[src/rtl/proto_pkg.sv]
// Shared types and constants for the protocol sequencer and its buffers.
package proto_pkg;

    localparam int unsigned DATA_W = 4;

    localparam logic RW_WRITE = 1'b1;
    localparam logic RW_READ  = 1'b0;

    typedef enum logic [1:0] {
        ST_IDLE    = 2'd0,
        ST_ISSUE   = 2'd1,
        ST_WAIT    = 2'd2,
        ST_CAPTURE = 2'd3
    } seq_state_e;

    // Command buffer entry: direction plus write data.
    typedef struct packed {
        logic              rw;
        logic [DATA_W-1:0] data;
    } cmd_t;

    localparam int unsigned CMD_W = $bits(cmd_t);

endpackage

[src/rtl/sync_fifo.sv]
// Single-clock FIFO with extra-bit pointers; head entry is visible combinationally.
module sync_fifo #(
    parameter int unsigned WIDTH = 4,
    parameter int unsigned DEPTH = 4
) (
    input  logic                     clk,
    input  logic                     rst,
    input  logic                     wr_en,
    input  logic [WIDTH-1:0]         wr_data,
    input  logic                     rd_en,
    output logic [WIDTH-1:0]         rd_data,
    output logic                     empty,
    output logic [$clog2(DEPTH):0]   count
);

    localparam int unsigned AW = $clog2(DEPTH);

    logic [AW:0]      wr_ptr;
    logic [AW:0]      rd_ptr;
    logic [WIDTH-1:0] mem [DEPTH];
    logic             full;
    logic             do_wr;
    logic             do_rd;

    assign full    = (wr_ptr[AW] != rd_ptr[AW]) && (wr_ptr[AW-1:0] == rd_ptr[AW-1:0]);
    assign empty   = (wr_ptr == rd_ptr);
    assign count   = wr_ptr - rd_ptr;
    assign rd_data = mem[rd_ptr[AW-1:0]];

    // A write into a full FIFO is allowed when the head leaves in the same cycle.
    assign do_rd = rd_en && !empty;
    assign do_wr = wr_en && (!full || do_rd);

    always_ff @(posedge clk or negedge rst) begin
        if (!rst) begin
            wr_ptr <= '0;
            rd_ptr <= '0;
            mem    <= '{default: '0};
        end else begin
            if (do_wr) begin
                mem[wr_ptr[AW-1:0]] <= wr_data;
                wr_ptr              <= wr_ptr + (AW+1)'(1);
            end
            if (do_rd) begin
                rd_ptr <= rd_ptr + (AW+1)'(1);
            end
        end
    end

endmodule

[src/rtl/proto_sequencer.sv]
// Queues read/write commands, issues them one at a time to the master/slave top
// with a fixed transfer window, and buffers returned read data in command order.
module proto_sequencer
    import proto_pkg::*;
#(
    parameter int unsigned DEPTH       = 4,
    parameter int unsigned XFER_CYCLES = 8
) (
    input  logic                     clk,
    input  logic                     rst,
    input  logic                     cmd_valid,
    output logic                     cmd_ready,
    input  logic                     cmd_rw,
    input  logic [DATA_W-1:0]        cmd_data,
    output logic                     start,
    output logic                     rw_out,
    output logic [DATA_W-1:0]        m_data_out,
    input  logic [DATA_W-1:0]        m_rcvd_data,
    output logic                     rsp_valid,
    input  logic                     rsp_ready,
    output logic [DATA_W-1:0]        rsp_data,
    output logic                     busy,
    output logic [$clog2(DEPTH):0]   cmd_count
);

    localparam int unsigned CW    = $clog2(DEPTH) + 1;
    localparam int unsigned CNT_W = $clog2(XFER_CYCLES);

    seq_state_e       state;
    logic [CNT_W-1:0] cnt;

    cmd_t             cmd_in;
    cmd_t             cmd_head;
    logic             cmd_empty;
    logic             cmd_push;
    logic             cmd_pop;

    logic             rsp_empty;
    logic [CW-1:0]    rsp_count;
    logic             rsp_full;
    logic             rsp_push;
    logic             rsp_pop;

    assign cmd_in    = '{rw: cmd_rw, data: cmd_data};
    assign cmd_ready = (cmd_count != CW'(DEPTH));
    assign cmd_push  = cmd_valid && cmd_ready;
    assign cmd_pop   = (state == ST_IDLE) && !cmd_empty;

    assign rsp_valid = !rsp_empty;
    assign rsp_pop   = rsp_ready && rsp_valid;
    assign rsp_full  = (rsp_count == CW'(DEPTH));
    // Read capture waits until the response buffer has (or is freeing) a slot.
    assign rsp_push  = (state == ST_CAPTURE) && (rw_out == RW_READ) && (!rsp_full || rsp_pop);

    sync_fifo #(
        .WIDTH (CMD_W),
        .DEPTH (DEPTH)
    ) u_cmd_fifo (
        .clk     (clk),
        .rst     (rst),
        .wr_en   (cmd_push),
        .wr_data (cmd_in),
        .rd_en   (cmd_pop),
        .rd_data (cmd_head),
        .empty   (cmd_empty),
        .count   (cmd_count)
    );

    sync_fifo #(
        .WIDTH (DATA_W),
        .DEPTH (DEPTH)
    ) u_rsp_fifo (
        .clk     (clk),
        .rst     (rst),
        .wr_en   (rsp_push),
        .wr_data (m_rcvd_data),
        .rd_en   (rsp_pop),
        .rd_data (rsp_data),
        .empty   (rsp_empty),
        .count   (rsp_count)
    );

    // Transfer sequencing; start/busy/rw_out/m_data_out are all registered here.
    always_ff @(posedge clk or negedge rst) begin
        if (!rst) begin
            state      <= ST_IDLE;
            cnt        <= '0;
            start      <= 1'b0;
            busy       <= 1'b0;
            rw_out     <= 1'b0;
            m_data_out <= '0;
        end else begin
            start <= 1'b0;
            case (state)
                ST_IDLE: begin
                    if (!cmd_empty) begin
                        state      <= ST_ISSUE;
                        start      <= 1'b1;
                        busy       <= 1'b1;
                        rw_out     <= cmd_head.rw;
                        m_data_out <= cmd_head.data;
                    end
                end
                ST_ISSUE: begin
                    cnt <= CNT_W'(XFER_CYCLES - 2);
                    if (XFER_CYCLES > 2) begin
                        state <= ST_WAIT;
                    end else begin
                        state <= ST_CAPTURE;
                    end
                end
                ST_WAIT: begin
                    cnt <= cnt - CNT_W'(1);
                    if (cnt <= CNT_W'(1)) begin
                        state <= ST_CAPTURE;
                    end
                end
                ST_CAPTURE: begin
                    if ((rw_out == RW_WRITE) || rsp_push) begin
                        state <= ST_IDLE;
                        busy  <= 1'b0;
                    end
                end
                default: begin
                    state <= ST_IDLE;
                    busy  <= 1'b0;
                end
            endcase
        end
    end

endmodule

[config.mk]
export PLATFORM = ihp-sg13g2
export DESIGN_NAME = proto_sequencer
export DESIGN_NICKNAME = d
export VERILOG_FILES = /design/src/rtl/proto_pkg.sv /design/src/rtl/sync_fifo.sv /design/src/rtl/proto_sequencer.sv
export SDC_FILE = /design/constraint.sdc
export NUM_CORES = 1
export LEC_CHECK = 0
export BUFFER_PORTS_ARGS = -buffer_cell sg13g2_buf_2
export CORE_MARGIN = 20
export CORE_UTILIZATION = 52
export DETAILED_ROUTE_END_ITERATION = 8
export GPL_ROUTABILITY_DRIVEN = 0
export PLACE_DENSITY = 0.86
export SLEW_MARGIN = 10
export SYNTH_ARGS = -nofsm -noshare
export SYNTH_HDL_FRONTEND = slang
export SYNTH_SLANG_ARGS = --single-unit
[constraint.sdc]
create_clock -name clk -period 1.08 [get_ports clk]
set_input_delay 0.054 -clock clk [delete_from_list [all_inputs] [get_ports clk]]
set_output_delay 0.054 -clock clk [all_outputs]
set_load 0.05 [all_outputs]
==> results.md, run 1 <==
- Share of power burned in registers: ~44%
- Share of layout cells above drive strength 1: between 20% and 30%
- Largest area contributor in the netlist: dfrbpq_1
- Root cell of the clock tree: buf_4
- Area growth, synth to finish: 25.4%
- ANT nets after route: 0
- Die height: 139 µm
- Overall power: roughly 11 mW
- Finish-stage setup viols: 17
- Most common cell in the netlist: dfrbpq_1
- Largest net degree at the start of global routing: 17
- Worst slew margin: around nine tenths
- Hold Crit Class: in2reg
- Tapcell Cnt: 0
- Synth Net Count: 218
- Clock skew: roughly 0.007 ns
- Worst-path clk slew: around 0.030 ns
- PnR worst setup slack: -0.0508 ns
- CP arrival: 1.34 ns
- Net Sw Power: 3.22 mW
- Syn Inst Count: roughly 210
- Sequential fraction of the synthesis area: between 50% and 60%
- Crit path max fanout: 4
- Yosys warnings: 1
- Clk pwr share: 15.3%
- Pwr Density: roughly 1800 nW/µm²
- WL/cell: 27.1 µm
- Die extent in x: ~140 µm
- Peak Freq: between 800 and 900 MHz
- Gate power share: between 40% and 50%
- Post-synthesis register bit count: 60
- First-pass GRT wire length: 12800 µm
- Area of the multi-input gates: between 1500 and 2000 µm²
- Worst hold margin: 0.311 ns
- Routed WL: 8240 µm
- Ant. Diodes: 0
- Leak: between 200 and 250 nW
- Violated checks: max-fanout violations, negative setup slack
- Row count: 25
- Outcome: finished, violations left
- Vias in the first global route: ~2000
- Gr usage total: roughly 6%
- Pins over their fanout limit: 1
- CP Launch Type: flop
- Initial core utilization: ~55%
- Layout Cells excl Fill: slightly above 300
- Setup TNS: -0.571 ns
- Nets: 315
- Cell Int Power: 8.06 mW
- Period minus WS final: 1.13 ns
- CTS Buf Count: 17
- Main synth FF type: dfrbpq_1
- DR vias: around 1900
- I/O Pins: 29
- Die ar.: between 15000 and 20000 µm²
- Worst slew pin tran: roughly 0.22 ns
- Crit. End Element: flop
- Final slew viol count: 0
- DP HPWL: 5640 µm
- Core area: between 9000 and 10000 µm²
- Inst Count DP: 256
- Register Area: roughly 3000 µm²
- Maxcap violations: 0
- H-tree depth: 4
- Fillers: 402
- DRT Pass-1 Iters: 4
- Crit Path Category: reg2reg
- Clock sink count: 60
- TritonCTS clock tree: done
- Synthesized area: between 5000 and 6000 µm²
- CTS Buffer Depth: 2
- Initial antenna violation count: 0
- Area share of the largest cell type after synthesis: roughly 57%
- Port Buffer Count: 28
- Leading post-synthesis cells by cell area: dfrbpq_1, mux2_1, mux4_1
- Syn Area/Cell: around 25 µm²
- Fin util: 68.6%
- Final Cycle Share: 105%
- Worst-Skew Late Latency: ~0.33 ns
- Library cells used by synthesis: 25
- # DRC: 0
- Via density: 6.17
- Switching Share: 28.6%
- RSZ-0062 raised after global routing: yes
- Critical path data required time: about 1.3 ns
- Worst-case vdd ir drop: approximately 25 mV
- Commonest cells post-synth: dfrbpq_1, mux2_1, xnor2_1
- Grt ovf: 0
- Drt initial violations: between 100 and 150
- Final Hold Fails: 0
==> final cells by class <==
cell class	instances	share of cell area [%]
timing repair buffer	90	16.1
clock buffer	17	6.11
clock inverter	4	0.339
sequential	60	46.0
multi-input combinational	125	30.6
inverter	8	0.849
==> path summary, 6_finish.rpt <==
check | from | slack [ns] | cells past startpoint | end
worst max register to register | u_rsp_fifo.rd_ptr[0]$_DFFE_PN0P_ | -0.05 | 6 | u_rsp_fifo.mem[9]$_DFFE_PN0P_
worst max-delay path | u_rsp_fifo.rd_ptr[0]$_DFFE_PN0P_ | -0.05 | 6 | u_rsp_fifo.mem[9]$_DFFE_PN0P_
worst min-delay path | cmd_data[0] | 0.31 | 3 | u_cmd_fifo.mem[5]$_DFFE_PN0P_
min in group asynchronous | rst | 0.32 | 2 | u_cmd_fifo.wr_ptr[1]$_DFFE_PN0P_
max in group asynchronous | rst | 0.37 | 4 | u_rsp_fifo.mem[6]$_DFFE_PN0P_
worst min register to register | m_data_out[3]$_DFFE_PN0P_ | 0.32 | 1 | m_data_out[3]$_DFFE_PN0P_
==> kinds of logic after synthesis <==
family                 synth area share [%]
flip-flops                             57.5
multiplexers                           21.3
AO/OA/AOI/OAI                          1.70
AND/OR/NAND/NOR                        8.80
XOR/XNOR                               5.96
buffers and inverters                  4.79
==> what timing repair did <==
item,in CTS,in global routing
pin swaps,6,8
setup buffers,5,10
setup endpoints to repair,27,47
gates resized for setup,33,14
hold endpoints to repair,45,0
hold buffers,12,0
==> cell usage in the layout, fill, tap and decap left out <==
master	netlist	layout
a21oi_1	3	1
a21oi_2	0	2
a22oi_1	3	3
and4_1	3	1
and4_2	0	2
buf_1	1	28
buf_2	6	32
buf_4	0	10
buf_8	4	25
dfrbpq_1	60	53
dfrbpq_2	0	7
dlygate4sd3_1	0	12
inv_1	8	10
inv_4	0	2
mux2_1	41	41
mux4_1	9	9
nand2_1	9	6
nand2_2	0	3
nand2b_1	2	2
nand3_1	7	7
nand3b_1	3	3
nand4_1	5	5
nor2_1	9	9
nor3_2	0	1
nor4_2	2	2
o21ai_1	3	3
or2_1	2	2
or4_1	1	1
or4_2	1	1
xnor2_1	17	17
xor2_1	4	4
==> critical path, cell delays in order, from the launching register on <==
cell      delay [ns]
dfrbpq_2        0.18
xor2_1          0.13
buf_1           0.11
or4_2           0.26
nand4_1         0.06
buf_4           0.11
mux2_1          0.16
==> through the flow <==
stage | area, µm² | setup slack (ns)
floorplan | 5170 | -0.127
global placement | 5470 | -0.0368
detailed placement | 5470 | -0.0765
CTS | 6280 | -0.0865
global route | 6410 | -0.103
finish | 6410 | -0.0508
==> power groups by stage <==
stage,sequential [mW],clock (mW),combinational [mW]
floorplan,5.11,0,2.94
global placement,4.95,0,3.78
detailed placement,4.98,0,3.86
CTS,4.98,1.75,4.35
global route,5.07,1.85,4.87
finish,4.98,1.72,4.57
==> metal layers <==
metal,GRT usage [%],up-vias,share of wire [%],wire [µm]
Metal1,-,986,-,-
Metal2,16.1,843,56,4640
Metal3,8.99,48,40,3320
Metal4,0,0,3.3,273
Metal5,0,-,0,0
==> flip-flops by register name, summed over array words and instances, names as in the netlist <==
register / flops
u_cmd_fifo.mem: 20
u_rsp_fifo.mem: 16
m_data_out: 4
cnt: 3
u_cmd_fifo.rd_ptr: 3
u_cmd_fifo.wr_ptr: 3
u_rsp_fifo.rd_ptr: 3
u_rsp_fifo.wr_ptr: 3
state: 2
busy: 1
rw_out: 1
start: 1
Note: power is estimated with default switching activity, not from simulation.
==> inputs of run 2 (changes only) <==
Settings changed: CORE_UTILIZATION 52 to 55, SYNTH_HIERARCHICAL set to 1.
Clock period 1.08 ns to 1.15 ns, I/O delays scaled along.
==> run 2 against run 1 <==
Net effect:
- the flow finishes with violations (negative hold slack, max-fanout violations, negative setup slack)
- cell area is 4.5% higher
- critical path depth increased by 2
- via count increased by 7.9%
- clock-buffer cell count up 10
- synthesized cell count up 8.8%
- routed wire length is 8.8% higher
- first-iteration DRC count shrank 2.5%
- synthesized area up 5.1%
- final cell count rose by 12%
==> results.md, run 2 <==
- Synthesized area: 5380 µm²
- Area growth, synth to finish: 24.6%
- CTS Buf Count: 17
- I/O Pins: 29
- TritonCTS clock tree: done
- Die height: about 140 µm
- Synth Net Count: between 200 and 250
- Post-synthesis register bit count: 60
- Pins over their fanout limit: 1
- Finish-stage setup viols: 42
- DR vias: about 2000
- DP HPWL: between 6000 and 7000 µm
- Initial core utilization: between 50% and 60%
- Core area: between 9000 and 10000 µm²
- Worst slew pin tran: roughly 0.34 ns
- CP Launch Type: flop
- Clock skew: between 0.005 and 0.006 ns
- ANT nets after route: 0
- Yosys warnings: 5
- Largest Register: u_cmd_fifo/mem
- Outcome: finished, violations left
- Final slew viol count: 0
- Worst slew margin: between 80% and 90%
- Most frequent cells in the layout: dfrbpq_1, buf_1, mux2_1, buf_2, buf_8
- Gr usage total: between 6 and 7%
- H-tree depth: 4
- Nets: ~340
- CTS Buffer Depth: 2
- Critical path data required time: ~1.4 ns
- Peak Freq: between 700 and 800 MHz
- Commonest cells post-synth: dfrbpq_1, mux2_1, xnor2_1
- Via density: approximately 6.0
- Root cell of the clock tree: buf_4
- DRT Pass-1 Iters: 4
- Leading post-synthesis cells by cell area: dfrbpq_1, mux2_1, mux4_1
- Violated checks: negative hold slack, max-fanout violations, negative setup slack
- WL/cell: roughly 26 µm
- Sequential fraction of the synthesis area: 54.7%
- Worst hold margin: -0.0513 ns
- Vias in the first global route: roughly 2200
- Tapcell Cnt: 0
- Crit path max fanout: 5
- Final Hold Fails: 4
- Library cells used by synthesis: 26
- Post-CTS Hold Buffers: 8
- Most common cell in the netlist: dfrbpq_1
- Worst-path clk slew: around 0.03 ns
- Largest register FFs: 20
- Final Cycle Share: 117%
- Biggest regs: u_cmd_fifo/mem (20), u_rsp_fifo/mem (16), m_data_out (4)
- Period minus WS final: between 1 and 1.5 ns
- Port Buffer Count: 28
- Clock sink count: 60
- # DRC: 0
- Worst-Skew Late Latency: 0.33 ns
- Main synth FF type: dfrbpq_1
- Initial antenna violation count: 0
- Die ar.: 19300 µm²
- Maxcap violations: 0
- Drt initial violations: roughly 120
- Largest area contributor in the netlist: dfrbpq_1
- Crit. End Element: flop
- Die extent in x: about 140 µm
- Share of layout cells above drive strength 1: 27.6%
- Ant. Diodes: 0
- RSZ-0062 raised after global routing: yes
- First-pass GRT wire length: 14000 µm
- Crit Path Category: reg2reg
- Largest net degree at the start of global routing: 17
- Row count: 25
- Area share of the largest cell type after synthesis: 54.7%
- Syn Area/Cell: roughly 24 µm²
- CP arrival: between 1.5 and 2 ns
- Hold Crit Class: in2reg
- Routed WL: 8960 µm
- Syn Inst Count: between 200 and 250
- Grt ovf: 0
- PnR worst setup slack: -0.190 ns
## run 2: changes by cell type after synthesis, moves of 3 or more
cell | previous run | this run
a22oi_1 | 3 | 0
nor3_1 | 1 | 7
a21oi_1 | 3 | 8
xor2_1 | 4 | 10
buf_4 | 0 | 4
buf_2 | 6 | 2
xnor2_1 | 17 | 14
nand2b_1 | 2 | 5
## run 2: timing repair
action                     CTS  global route
hold endpoints to repair    36             4
resized for setup           31            16
cloned                       0             0
setup endpoints to repair   58            61
pin swaps                   22            17
setup buffers               13             2
## run 2: layout make-up
class                      count  area, µm²
clock inverter                 4       21.8
sequential                    60       2950
timing repair buffer         100       1060
fill                         370       2600
multi-input combinational    141       2150
clock buffer                  27        464
inverter                       8       52.6
## run 2: routing by layer
metal   vias up  track usage [%]  routed length [µm]
Metal4        0           0.0722                 248
Metal1     1070                -                   -
Metal2      906             17.1                4950
Metal3       50             10.2                3770
Metal5        -                0                   0
## run 2: logic make-up (layout without fill, tap and decap cells)
group,count (synthesis),count (layout),share of synthesized area [%]
flops,60,60,54.7
xor+xnor,24,24,6.48
compound gates,12,12,2.02
buf+inv,22,139,6.65
mux,50,50,20.2
simple gates,55,55,9.96
## run 2: worst paths after layout
check | from | to | slack [ns] | cells past startpoint
max | u_cmd_fifo/rd_ptr[1]$_DFFE_PN0P_ | u_cmd_fifo/mem[4]$_DFFE_PN0P_ | -0.19 | 8
min | m_rcvd_data[0] | u_rsp_fifo/mem[0]$_DFFE_PN0P_ | -0.05 | 2
max reg2reg | u_cmd_fifo/rd_ptr[1]$_DFFE_PN0P_ | u_cmd_fifo/mem[4]$_DFFE_PN0P_ | -0.19 | 8
min reg2reg | busy$_DFFE_PN0P_ | busy$_DFFE_PN0P_ | 0.29 | 2
max in group asynchronous | rst | u_cmd_fifo/mem[16]$_DFFE_PN0P_ | 0.82 | 3
min in group asynchronous | rst | u_cmd_fifo/mem[8]$_DFFE_PN0P_ | 0.01 | 2
## run 2: worst max-delay path, cell delays in order (launching register included)
cell,delay (ns)
dfrbpq_2,0.20
xor2_1,0.18
xnor2_1,0.15
inv_1,0.06
nand3b_1,0.06
and2_2,0.13
and4_1,0.18
buf_8,0.10
mux2_1,0.15
## run 2: stage by stage
stage / instance area [µm²] / cells / util (%) / setup slack, ns / setup TNS (ns)
final: 6700 / 340 / 72.1 / -0.190 / -5.78
after global routing: 6700 / 340 / 72.1 / -0.301 / -10.65
after CTS: 6630 / 341 / 71.3 / -0.180 / -5.46
after detailed placement: 5800 / 292 / 62.3 / -0.325 / -10.04
after global placement: 5800 / 292 / 62.3 / -0.308 / -8.27
after floorplan: 5440 / 223 / - / -0.787 / -24.41
Power of run 2 is left out: the tool's default activity adds up to more than one toggle a clock period on the data nets, which glitch-free logic cannot reach.
